File: config.mk
export PLATFORM = ihp-sg13g2
export DESIGN_NAME = bank_rd_streamer
export DESIGN_NICKNAME = d
export VERILOG_FILES = /design/src/rtl/bank_rd_streamer.sv
export SDC_FILE = /design/constraint.sdc
export NUM_CORES = 1
export LEC_CHECK = 0
export BUFFER_PORTS_ARGS = -buffer_cell sg13g2_buf_2
export CAP_MARGIN = 20
export CORE_AREA = 35 35 308 202
export DETAILED_ROUTE_END_ITERATION = 8
export DIE_AREA = 0 0 343 237
export PLACE_DENSITY = 0.65
export SETUP_SLACK_MARGIN = 0.15
export SKIP_CTS_REPAIR_TIMING = 1
export SLEW_MARGIN = 20
export SYNTH_ARGS = -nofsm -noshare
export SYNTH_HDL_FRONTEND = slang
export SYNTH_SLANG_ARGS = --single-unit
export TNS_END_PERCENT = 30
File: constraint.sdc
create_clock -name clk -period 4.82 [get_ports clk]
set_input_delay 0.964 -clock clk [delete_from_list [all_inputs] [get_ports clk]]
set_output_delay 0.964 -clock clk [all_outputs]
set_load 0.03 [all_outputs]
File: src/rtl/bank_rd_streamer.sv
// bank_rd_streamer: read-side address generator and 2-entry output buffer
// for one data bank with a 1-cycle registered read port.
//
// Optional build macro: BANK_RD_STALL_CNT_EN adds the 16-bit stall_cnt
// output (cycles with out_valid && !out_ready, saturating, cleared by an
// accepted start).
//
// state   | meaning
// --------+--------------------------------------------------------------
// S_IDLE  | no job; start accepted here (count==0 only pulses done)
// S_RUN   | issuing bank reads while words remain and buffer room exists
// S_DRAIN | all reads issued; waiting for the out_last word to be accepted
`timescale 1ns/1ps

module bank_rd_streamer #(
  parameter int W = 64,
  parameter int A = 10
) (
  input  logic         clk,
  input  logic         rst,
  input  logic         start,
  input  logic [A-1:0] base_addr,
  input  logic [A-1:0] stride,
  input  logic [A-1:0] count,
  output logic         busy,
  output logic         done,
  output logic         bank_rd_en,
  output logic [A-1:0] bank_rd_addr,
  input  logic [W-1:0] bank_rd_word,
  output logic         out_valid,
  input  logic         out_ready,
  output logic [W-1:0] out_word,
  output logic         out_last
`ifdef BANK_RD_STALL_CNT_EN
  ,
  output logic [15:0]  stall_cnt
`endif
);

  typedef enum logic [1:0] {
    S_IDLE  = 2'd0,
    S_RUN   = 2'd1,
    S_DRAIN = 2'd2
  } state_t;

  state_t         state_q, state_d;
  logic [A-1:0]   addr_q, addr_d;
  logic [A-1:0]   stride_q, stride_d;
  logic [A-1:0]   remaining_q, remaining_d;
  logic           inflight_q, inflight_d;
  logic           inflight_last_q, inflight_last_d;
  logic [W-1:0]   buf_word_q [2];
  logic [W-1:0]   buf_word_d [2];
  logic [1:0]     buf_last_q, buf_last_d;
  logic           head_q, head_d;
  logic [1:0]     occ_q, occ_d;
  logic           done_q, done_d;

  logic           pop;
  logic           push;
  logic           issue;
  logic           start_acc;
  logic           tail;
  logic [2:0]     fill;

  // State register and all datapath flops; synchronous reset also drops any in-flight word.
  always_ff @(posedge clk) begin
    if (rst) begin
      state_q         <= S_IDLE;
      addr_q          <= '0;
      stride_q        <= '0;
      remaining_q     <= '0;
      inflight_q      <= 1'b0;
      inflight_last_q <= 1'b0;
      buf_word_q[0]   <= '0;
      buf_word_q[1]   <= '0;
      buf_last_q      <= '0;
      head_q          <= 1'b0;
      occ_q           <= '0;
      done_q          <= 1'b0;
    end else begin
      state_q         <= state_d;
      addr_q          <= addr_d;
      stride_q        <= stride_d;
      remaining_q     <= remaining_d;
      inflight_q      <= inflight_d;
      inflight_last_q <= inflight_last_d;
      buf_word_q[0]   <= buf_word_d[0];
      buf_word_q[1]   <= buf_word_d[1];
      buf_last_q      <= buf_last_d;
      head_q          <= head_d;
      occ_q           <= occ_d;
      done_q          <= done_d;
    end
  end

  // Next-state logic: the last read moves to DRAIN, the accepted last word returns to IDLE.
  always_comb begin
    state_d = state_q;
    case (state_q)
      S_IDLE: begin
        if (start && (count != '0)) state_d = S_RUN;
      end
      S_RUN: begin
        if (issue && (remaining_q == {{(A-1){1'b0}}, 1'b1})) state_d = S_DRAIN;
      end
      S_DRAIN: begin
        if (pop && out_last) state_d = S_IDLE;
      end
      default: state_d = S_IDLE;
    endcase
  end

  // Outputs and handshake terms; a read is issued only if its word is guaranteed a buffer slot.
  always_comb begin
    busy         = (state_q != S_IDLE);
    done         = done_q;
    out_valid    = (occ_q != 2'd0);
    out_word     = buf_word_q[head_q];
    out_last     = out_valid & buf_last_q[head_q];
    bank_rd_addr = addr_q;
    pop          = out_valid & out_ready;
    push         = inflight_q;
    start_acc    = start & (state_q == S_IDLE);
    fill         = {1'b0, occ_q} + {2'b00, inflight_q};
    issue        = (state_q == S_RUN) && (remaining_q != '0) &&
                   (fill < (3'd2 + {2'b00, pop}));
    bank_rd_en   = issue;
  end

  // Job counters, address stepping, in-flight tracking and the 2-entry circular buffer.
  always_comb begin
    addr_d          = addr_q;
    stride_d        = stride_q;
    remaining_d     = remaining_q;
    done_d          = 1'b0;
    buf_word_d[0]   = buf_word_q[0];
    buf_word_d[1]   = buf_word_q[1];
    buf_last_d      = buf_last_q;
    head_d          = head_q;
    occ_d           = occ_q;
    tail            = head_q ^ occ_q[0];

    if (start_acc) begin
      addr_d      = base_addr;
      stride_d    = stride;
      remaining_d = count;
      if (count == '0) done_d = 1'b1;
    end

    if (issue) begin
      addr_d      = addr_q + stride_q;
      remaining_d = remaining_q - {{(A-1){1'b0}}, 1'b1};
    end

    inflight_d      = issue;
    inflight_last_d = issue && (remaining_q == {{(A-1){1'b0}}, 1'b1});

    if ((state_q == S_DRAIN) && pop && out_last) done_d = 1'b1;

    // With occ==2 a push only happens alongside a pop, so tail==head reuses the freed slot.
    if (push) begin
      buf_word_d[tail] = bank_rd_word;
      buf_last_d[tail] = inflight_last_q;
    end

    if (pop) head_d = ~head_q;

    case ({push, pop})
      2'b10:   occ_d = occ_q + 2'd1;
      2'b01:   occ_d = occ_q - 2'd1;
      default: occ_d = occ_q;
    endcase
  end

`ifdef BANK_RD_STALL_CNT_EN
  logic [15:0] stall_cnt_q, stall_cnt_d;

  // Backpressure cycle counter, saturating, restarted by each accepted job.
  always_comb begin
    stall_cnt_d = stall_cnt_q;
    if (start_acc) begin
      stall_cnt_d = '0;
    end else if (out_valid && !out_ready && (stall_cnt_q != 16'hFFFF)) begin
      stall_cnt_d = stall_cnt_q + 16'd1;
    end
  end

  // Stall counter register.
  always_ff @(posedge clk) begin
    if (rst) stall_cnt_q <= '0;
    else     stall_cnt_q <= stall_cnt_d;
  end

  assign stall_cnt = stall_cnt_q;
`endif

endmodule

==> flow_summary.yaml, run 1 <==
run_status:
  outcome: "complete, but fails checks"
  violations: "fanout limit"
power_and_ir_drop:
  pwr-share-comb_pct: 8.8
  p_leak_nw: 1630
  intPower_mw: 3.09
  clkPwrFrac_pct: 38.6
  swShare_pct: 18.9
  p_sw_uw: 721
  power_mw: 3.82
  power.density_nw_per_um2: 193
  vdd_ir_drop_max_mv: 3.81
  seqPwrFrac_pct: 52.6
floorplan:
  pin_count: 177
  initial_utilization_pct: 34.8
  dieArea_sq_um: 81300
  chipHeight_um: 237
  core-area_sq_um: 44300
  taps: 0
  die_width_um: 343
  num_rows: 43
drt:
  wl_metal2_um: 19100
  finalWirelength_um: 37900
  dr_wl_metal4_um: 176
  drt_pre_antenna_iters: 4
  drc: 0
  dr.first_iter.drc_count: 251
  metal3_length_um: 18600
  detail_route.wl_per_cell_um: 27.9
  vias: 7273
  drtAntennaViolNets: 0
  viasPerCell: 5.35
logic_synthesis:
  ys_ff_latch: 169
  syn_area_sq_um: 15400
  synthMuxAreaShare_pct: 7.99
  avgSynthCellArea_sq_um: 16.3
  ys_seq_area_share_pct: 53.6
  synth_cell_types: 32
  synth_compound_area_share_pct: 12.9
  yosysWarnings: 1
  synth-xor-area-share_pct: 1.22
  postSynthCellCount: 949
  synthSimpleGateAreaFrac_pct: 19.8
  synth_comb_area_leader: "simple AND/OR/NAND/NOR gates"
cts:
  numCtsBuffers: 49
  h-tree-depth: 5
  cts_tree: "built"
  insertion_delay_ps: 370
  path_clk_slew_ps: 30
  root_buffer: "buf_8"
  cts_buffer_depth: 3
  cts_sinks: 169
layout:
  final_nets: 1451
  antennaDiodeCount: 0
  num-fill-cells: 2688
  final_cells: 1360
  stdcell_area_sq_um: 19800
  area_growth_pct: 28.4
  utilization_pct: 44.7
  drive_gt1_share_pct: 17.2
global_route:
  grt_antenna_before_repair: 0
  grt_pass1_vias: 8061
  grt_max_degree: 17
  grtUsageTotal_pct: 6.18
  grt_pass1_wl_um: 57800
  overflow: 0
timing:
  fin_crit_ps: 2890
  hold_viol_final: 0
  fmax_ghz: 0.346
  tns_ps: 0
  finalSetupViolCount: 0
  drv_fanout: 1
  rsz0062_at_grt: "no"
  slew_headroom_pct: 79.9
  worst_slew_pin_slew_ps: 504
  skew_ps: 6.98
  period_share_pct: 59.9
  slew_violations: 0
worst_setup_path:
  path_class: "register to primary output"
  rr_endpoint: "buf_word_q[0][12]"
  start_kind: "register"
  regToRegSetupSlack_ps: 2870
  crit_arrival_ps: 1930
  path_cells: "buf_1 > buf_1 > buf_1 > buf_1 > mux2_1 > buf_2"
  required_ps: 3860
  rr_worst_depth: 9
  r2r_start: "occ_q[0]"
  critPathSlowestCell: "buf_1"
  cp_max_fo: 8
  worstSetupEndpointType: "primary output"
  path_common_cell: "buf_1"
  crit_path_max_incr_delay_ps: 260
  cp-endpoint: "out_word[8]"
placement:
  dp_hpwl_um: 30400
  dp_cells: 1302
  place_congestion: 0.551
  port_buffers: 176
  dpl_cell_area_sq_um: 18300
job:
  cap_violations: 0
min_path:
  hold_path.class: "register to register"
==> state kept, by name, indices dropped and copies added, names as in the netlist, named ones only <==
register / flops
buf_word_q: 128
state_q: 2
remaining_q: 10
bank_rd_addr: 10
head_q: 1
inflight_q: 1
inflight_last_q: 1
occ_q: 2
done: 1
buf_last_q: 2
stride_q: 10
==> cells in the final DEF, fill, tap and decap left out <==
master,instances
xnor2_1,8
nand2_1,297
dfrbpq_1,169
inv_4,1
o21ai_1,25
a22oi_1,13
nand2b_1,5
a21oi_2,2
and2_1,9
a221oi_1,6
nor2b_2,1
nor4_2,1
nor3_2,2
and3_1,3
nor2_2,1
nand3b_1,2
or2_1,8
buf_16,16
nor2b_1,9
xor2_1,5
a21oi_1,166
nand3_1,11
nor3_1,8
buf_1,86
buf_2,177
nor4_1,3
inv_1,19
mux2_1,68
nand4_1,1
buf_8,33
tiehi,169
nor2_1,36
==> synth_stat cells, drive strengths merged <==
cell type / instances / area share, %
a21oi: 168 / 9.9
a221oi: 6 / 0.56
a22oi: 13 / 0.91
and2: 9 / 0.53
and3: 3 / 0.25
buf: 78 / 4.0
dfrbpq: 169 / 54
inv: 11 / 0.42
mux2: 68 / 8.0
nand2: 297 / 14
nand2b: 5 / 0.29
nand3: 11 / 0.65
nand3b: 2 / 0.16
nand4: 1 / 0.071
nor2: 37 / 1.8
nor2b: 10 / 0.61
nor3: 10 / 0.68
nor4: 4 / 0.35
o21ai: 25 / 1.5
or2: 8 / 0.47
tiehi: 1 / 0.047
xnor2: 8 / 0.75
xor2: 5 / 0.47
==> worst max-delay path, delay by kind of cell (launching register included) <==
family                 cells  cell delay, ps
flip-flops                 1             250
buffers and inverters      5            1090
multiplexers               1             220
==> logic make-up after synthesis <==
logic type,Yosys count
buffers and inverters,89
DFF,169
muxes,68
other,1
and+or+nand+nor,397
xor gates and xnor gates,13
AOI/OAI and AO/OA,212
==> area by class of cell <==
cell class	instances	area, sq um	area share [%]
Sequential cell	169	8280	41.8
Multi-Input combinational cell	690	6470	32.6
Timing Repair Buffer	263	2230	11.2
Clock buffer	49	1500	7.59
Tie cell	169	1230	6.19
Inverter	11	65.3	0.330
Clock inverter	9	49.0	0.247
==> how the worst min path moves through the flow <==
stage	startpoint	end	slack, ps	cells past startpoint
after floorplan	inflight_last_q	buf_last_q[0]	270	2
after global placement	inflight_last_q	buf_last_q[0]	280	2
after detailed placement	buf_word_q[0][40]	buf_word_q[0][40]	290	2
after CTS	buf_word_q[0][40]	buf_word_q[0][40]	300	2
after global routing	buf_word_q[0][51]	buf_word_q[0][51]	310	2
final	buf_word_q[0][40]	buf_word_q[0][40]	290	2
==> metal layers <==
layer	track usage [%]	vias to the layer above	part of all wire, %
Metal1	-	3940	-
Metal2	13.9	3283	50
Metal3	11.1	50	49
Metal4	0	0	0.46
Metal5	0	-	0
==> power groups by stage <==
stage          clock network (mW)  registers, mW  logic (mW)
5_1_grt                      1.55           2.01       0.374
2_1_floorplan                   0           2.02       0.214
4_1_cts                      1.49           2.01       0.337
6_report                     1.47           2.01       0.336
3_5_place_dp                    0           2.02       0.335
3_3_place_gp                    0           2.02       0.333
==> metrics by stage <==
stage	hold WS, ps	setup WS, ps
after floorplan	273	2150
after global placement	283	1980
after detailed placement	289	1940
after CTS	296	1850
after global routing	312	1720
final	295	1930
Note: power is estimated with default switching activity, not from simulation.
==> run 2, diff against run 1 <==
- PLACE_DENSITY: 0.65 -> 0.67
- clock period: 4.82 -> 2.4 ns (I/O delays scaled with it)
==> run 2 against run 1 <==
The run still ends with fanout limit unresolved. Critical path depth rose by 2. Largest cell class unchanged. Combinational power rose by 100%. Clock power rose by 100%. Setup slack got worse by 1600 ps. Utilization rose by 0.21 points. Non-clock buffer count rose by 8. Final area rose by 0.48%. Hold slack got worse by 24 ps.
==> flow_summary.yaml, run 2 (synthesized netlist as in run 1, its figures left out) <==
run_status:
  outcome: "complete, but fails checks"
  violations: "fanout limit"
worst_setup_path:
  rr_endpoint: "bank_rd_addr[9]"
  crit_arrival_ps: 1620
  critPathSlowestCell: "dfrbpq_1"
  worstSetupEndpointType: "primary output"
  required_ps: 1920
  path_cells: "nor3_1 > and2_1 > nand2_1 > o21ai_1 > buf_2 > inv_4 > buf_1 > buf_2"
  rr_worst_depth: 8
  start_kind: "register"
  cp-endpoint: "bank_rd_en"
  r2r_start: "stride_q[1]"
  cp_max_fo: 7
  crit_path_max_incr_delay_ps: 200
  crit_cells: 8
  crit_buf_inv: 4
  regToRegSetupSlack_ps: 690
  cp_top_family: "buffers and inverters"
  critPathLaunch: "remaining_q[5]"
  path_class: "register to primary output"
  path_common_cell: "buf_2"
power_and_ir_drop:
  p_leak_nw: 1620
  swShare_pct: 18.8
  pwr-share-comb_pct: 8.9
  seqPwrFrac_pct: 52.6
  p_sw_mw: 1.44
  clkPwrFrac_pct: 38.5
  intPower_mw: 6.22
  power.density_nw_per_um2: 385
  vdd_ir_drop_max_mv: 38.1
  power_mw: 7.67
layout:
  final_nets: 1459
  largest_register_ffs: 128
  stdcell_area_sq_um: 19900
  area_growth_pct: 29.0
  mostFrequentLayoutCell: "nand2_1"
  num-fill-cells: 2705
  layout_common_cells: "nand2_1 (297), buf_2 (184), dfrbpq_1 (169), tiehi (169), a21oi_1 (166)"
  drive_gt1_share_pct: 17.8
  top_register: "buf_word_q"
  antennaDiodeCount: 0
  utilization_pct: 44.9
timing:
  fin_crit_ps: 2100
  hold_viol_final: 0
  period_share_pct: 87.4
  skew_ps: 8.71
  fmax_ghz: 0.477
  tns_ps: 0
  slew_violations: 0
  rsz0062_at_grt: "no"
  finalSetupViolCount: 0
  worst_slew_pin_slew_ps: 540
  drv_fanout: 1
  slew_headroom_pct: 78.5
cts:
  insertion_delay_ps: 380
  root_buffer: "buf_8"
  numCtsBuffers: 49
  cts_sinks: 169
  path_clk_slew_ps: 30
  h-tree-depth: 5
  cts_buffer_depth: 3
  cts_tree: "built"
global_route:
  grtUsageTotal_pct: 6.07
  grt_pass1_vias: 8065
  grt_max_degree: 17
  overflow: 0
  grt_antenna_before_repair: 0
  grt_pass1_wl_um: 56800
drt:
  viasPerCell: 5.42
  dr_wl_metal4_um: 438
  wl_metal2_um: 18700
  finalWirelength_um: 37800
  drt_pre_antenna_iters: 6
  drtAntennaViolNets: 0
  dr.first_iter.drc_count: 278
  vias: 7414
  detail_route.wl_per_cell_um: 27.6
  drc: 0
  metal3_length_um: 18700
floorplan:
  dieArea_sq_um: 81300
  pin_count: 177
  taps: 0
  core-area_sq_um: 44300
  die_width_um: 343
  chipHeight_um: 237
  initial_utilization_pct: 34.8
  num_rows: 43
job:
  cap_violations: 0
placement:
  port_buffers: 176
  dpl_cell_area_sq_um: 18300
  place_congestion: 0.553
  dp_hpwl_um: 30400
min_path:
  hold_path.class: "input port to register"
## run 2: power groups by stage
| stage | Sequential, mW | Combinational (mW) | Clock (mW) |
|---|---|---|---|
| 2_1_floorplan | 4.06 | 0.430 | 0 |
| 3_3_place_gp | 4.06 | 0.671 | 0 |
| 3_5_place_dp | 4.07 | 0.679 | 0 |
| 4_1_cts | 4.04 | 0.682 | 2.99 |
| 5_1_grt | 4.04 | 0.758 | 3.10 |
| 6_report | 4.04 | 0.682 | 2.95 |
## run 2: layer usage
metal	up-vias	GRT usage, %	part of all wire [%]
Metal1	3951	-	-
Metal2	3364	13.4	49
Metal3	95	11.1	49
Metal4	4	0	1.2
Metal5	-	0	0.056
## run 2: area by class of cell
| class | instances | area [sq um] | area share, % |
|---|---|---|---|
| sequential | 169 | 8280 | 41.6 |
| multi-input combinational | 690 | 6470 | 32.5 |
| timing repair buffer | 271 | 2320 | 11.7 |
| clock buffer | 49 | 1500 | 7.55 |
| tie | 169 | 1230 | 6.16 |
| inverter | 11 | 65.3 | 0.328 |
| clock inverter | 9 | 49.0 | 0.246 |
## run 2: worst min-delay path by stage
stage,endpoint,cells past startpoint,slack (ps),startpoint
finish,stride_q[1],3,270,stride[1]
detailed placement,buf_last_q[0],2,290,inflight_last_q
CTS,buf_word_q[1][19],3,240,bank_rd_word[19]
global route,stride_q[1],3,240,stride[1]
global placement,buf_word_q[0][2],2,280,buf_word_q[0][2]
floorplan,buf_last_q[0],2,270,inflight_last_q
## run 2: metrics by stage
stage / setup WS, ps / cells / hold slack (ps)
floorplan: 633 / 1117 / 273
global placement: 367 / 1306 / 285
detailed placement: 296 / 1307 / 288
CTS: 69.4 / 1365 / 241
global route: 193 / 1368 / 239
finish: 303 / 1368 / 270
## run 2: tightest hold or removal path: stages
cell     delay, ps
buf_2           60
nand2_1         30
a21oi_1         40
==> run 3, diff against run 2 <==
- ABC_AREA: not set -> 1
- CORE_AREA: 35 35 308 202 -> 35 35 304 200
- DIE_AREA: 0 0 343 237 -> 0 0 339 235
==> run 3 against run 2 <==
The flow still finishes with violations (fanout limit). Count of clock-buffer cells in the layout unchanged. Sequential power increased by 5%. Sequential share of layout area increased by 0.63 points. Total power increased by 6.5%. Setup slack improved by 100 ps. Non-clock buffer count increased by 7. Largest cell class unchanged. Largest power group unchanged.
==> flow_summary.yaml, run 3 <==
run_status:
  outcome: "complete, but fails checks"
  violations: "fanout limit"
layout:
  final_nets: 1510
  drive_gt1_share_pct: 18.3
  antennaDiodeCount: 0
  largest_register_ffs: 128
  mostFrequentLayoutCell: "o21ai_1"
  area_growth_pct: 30.4
  stdcell_area_sq_um: 19600
  layout_common_cells: "o21ai_1 (221), buf_2 (180), dfrbpq_1 (169), tiehi (169), inv_1 (165)"
  top_register: "buf_word_q"
worst_setup_path:
  worstSetupEndpointType: "primary output"
  crit_arrival_ps: 1520
  critPathSlowestCell: "dfrbpq_1"
  start_kind: "register"
  path_class: "register to primary output"
  crit_path_max_incr_delay_ps: 220
  critPathLaunch: "remaining_q[1]"
  required_ps: 1920
  rr_endpoint: "remaining_q[2]"
  regToRegSetupSlack_ps: 540
  r2r_start: "remaining_q[1]"
  path_cells: "nor2_2 > nand2_2 > nor2_2 > inv_2 > nor2b_2 > inv_1 > nor2_1 > inv_1 > nor2_2 > nand2_1 > nand2_2 > inv_4 > buf_2"
  cp_max_fo: 5
  path_common_cell: "nor2_2"
  rr_worst_depth: 17
  cp-endpoint: "bank_rd_en"
floorplan:
  num_rows: 42
  die_width_um: 339
  initial_utilization_pct: 35.3
  core-area_sq_um: 42700
  pin_count: 177
  dieArea_sq_um: 79700
  taps: 0
  chipHeight_um: 235
timing:
  rsz0062_at_grt: "no"
  period_share_pct: 83.2
  tns_ps: 0
  skew_ps: 7.00
  drv_fanout: 1
  slew_headroom_pct: 88.8
  slew_violations: 0
  finalSetupViolCount: 0
  hold_viol_final: 0
  fin_crit_ps: 2000
  fmax_ghz: 0.501
  worst_slew_pin_slew_ps: 280
logic_synthesis:
  avgSynthCellArea_sq_um: 15.3
  synthMuxAreaShare_pct: 0
  synth_ff_type: "dfrbpq_1"
  synth_compound_area_share_pct: 24.8
  synth_area_leaders: "dfrbpq_1 (55%), o21ai_1 (13%), a21oi_1 (9.8%), inv_1 (5.6%), nand2_1 (4.3%)"
  syn_area_sq_um: 15000
  yosysMostFrequentCell: "o21ai_1"
  ys_ff_latch: 169
  synth_comb_area_leader: "compound AO/OA/AOI/OAI gates"
  postSynthCellCount: 986
  synthSimpleGateAreaFrac_pct: 9.24
  yosysWarnings: 1
  synth_cell_types: 29
  synth-xor-area-share_pct: 1.35
  synth_top_area_share_pct: 55.0
  synth_top_area_cell: "dfrbpq_1"
  synth_commonest_cells: "o21ai_1 (221), dfrbpq_1 (169), a21oi_1 (163)"
  ys_seq_area_share_pct: 55.0
placement:
  port_buffers: 176
  dp_hpwl_um: 28600
  dpl_cell_area_sq_um: 18100
  place_congestion: 0.547
global_route:
  grt_pass1_wl_um: 53500
  grt_antenna_before_repair: 0
  grt_pass1_vias: 7874
  grtUsageTotal_pct: 5.78
  grt_max_degree: 17
  overflow: 0
drt:
  detail_route.wl_per_cell_um: 25.0
  metal3_length_um: 17000
  dr.first_iter.drc_count: 313
  wl_metal2_um: 18200
  drt_pre_antenna_iters: 4
  drc: 0
  viasPerCell: 5.21
  dr_wl_metal4_um: 258
  finalWirelength_um: 35500
  vias: 7389
  drtAntennaViolNets: 0
cts:
  path_clk_slew_ps: 30
  numCtsBuffers: 49
  insertion_delay_ps: 370
  cts_buffer_depth: 3
  cts_tree: "built"
  cts_sinks: 169
  root_buffer: "buf_8"
  h-tree-depth: 5
min_path:
  hp-start: "buf_word_q[1][54]"
  hold_path.class: "register to register"
  min_delay_path_depth: 2
power_and_ir_drop:
  vdd_ir_drop_max_mv: 4.50
  p_leak_nw: 1540
  power.density_nw_per_um2: 416
job:
  cap_violations: 0
[run 3: cell count changes after synthesis, moves of 4 or more]
cell / delta
and2_1: -5
nor2_1: -16
mux2_1: -68
inv_1: +146
nor2_2: +4
nand2_2: +19
nor2b_1: -4
buf_1: -6
o21ai_1: +196
or2_1: -8
nor3_1: -5
xor2_1: +4
nand2_1: -207
[run 3: worst min path at each step]
stage	to	slack (ps)
2_1_floorplan	buf_word_q[1][42]	270
3_3_place_gp	buf_word_q[1][8]	270
3_5_place_dp	buf_word_q[1][12]	280
4_1_cts	remaining_q[0]	270
5_1_grt	buf_word_q[0][49]	280
6_report	buf_word_q[1][54]	280
[run 3: cells by family after synthesis]
kind of cell | after synthesis
flops | 169
simple gates | 168
xor+xnor | 14
compound gates | 405
other cells | 1
buf+inv | 229
[run 3: power by group]
| group | switching, mW | internal [mW] |
|---|---|---|
| logic | 0.672 | 0.338 |
| registers | 0.0870 | 4.14 |
| clock network | 0.938 | 1.99 |
[run 3: final cells by class]
| class | count | area, sq um |
|---|---|---|
| tie cells | 169 | 1230 |
| inverters | 158 | 867 |
| clock inverters | 9 | 49.0 |
| repair buffers | 278 | 2360 |
| fillers | 2605 | 23100 |
| clock buffers | 49 | 1500 |
| flip-flops and latches | 169 | 8280 |
| multi-input cells | 587 | 5330 |
[run 3: through the flow]
stage	power, mW	instances	util, %	setup WS [ps]	hold slack, ps
after global placement	5.25	1361	42.3	637	275
after global routing	8.48	1419	46.0	206	280
after CTS	8.23	1419	46.0	337	275
after detailed placement	5.28	1361	42.3	583	278
after floorplan	4.90	1154	-	945	266
final	8.17	1419	46.0	404	284
[run 3: critical path: cells and delay by family, from the launching register on]
kind	cells	cell delay (ps)
buffers and inverters	5	330
AND/OR/NAND/NOR	8	590
flip-flops	1	220
[run 3: per-layer routing]
layer | part of all wire, % | track usage, % | vias up
Metal5 | 0 | 0 | -
Metal4 | 0.73 | 0 | 0
Metal1 | - | - | 4072
Metal2 | 51 | 13.0 | 3239
Metal3 | 48 | 10.4 | 78
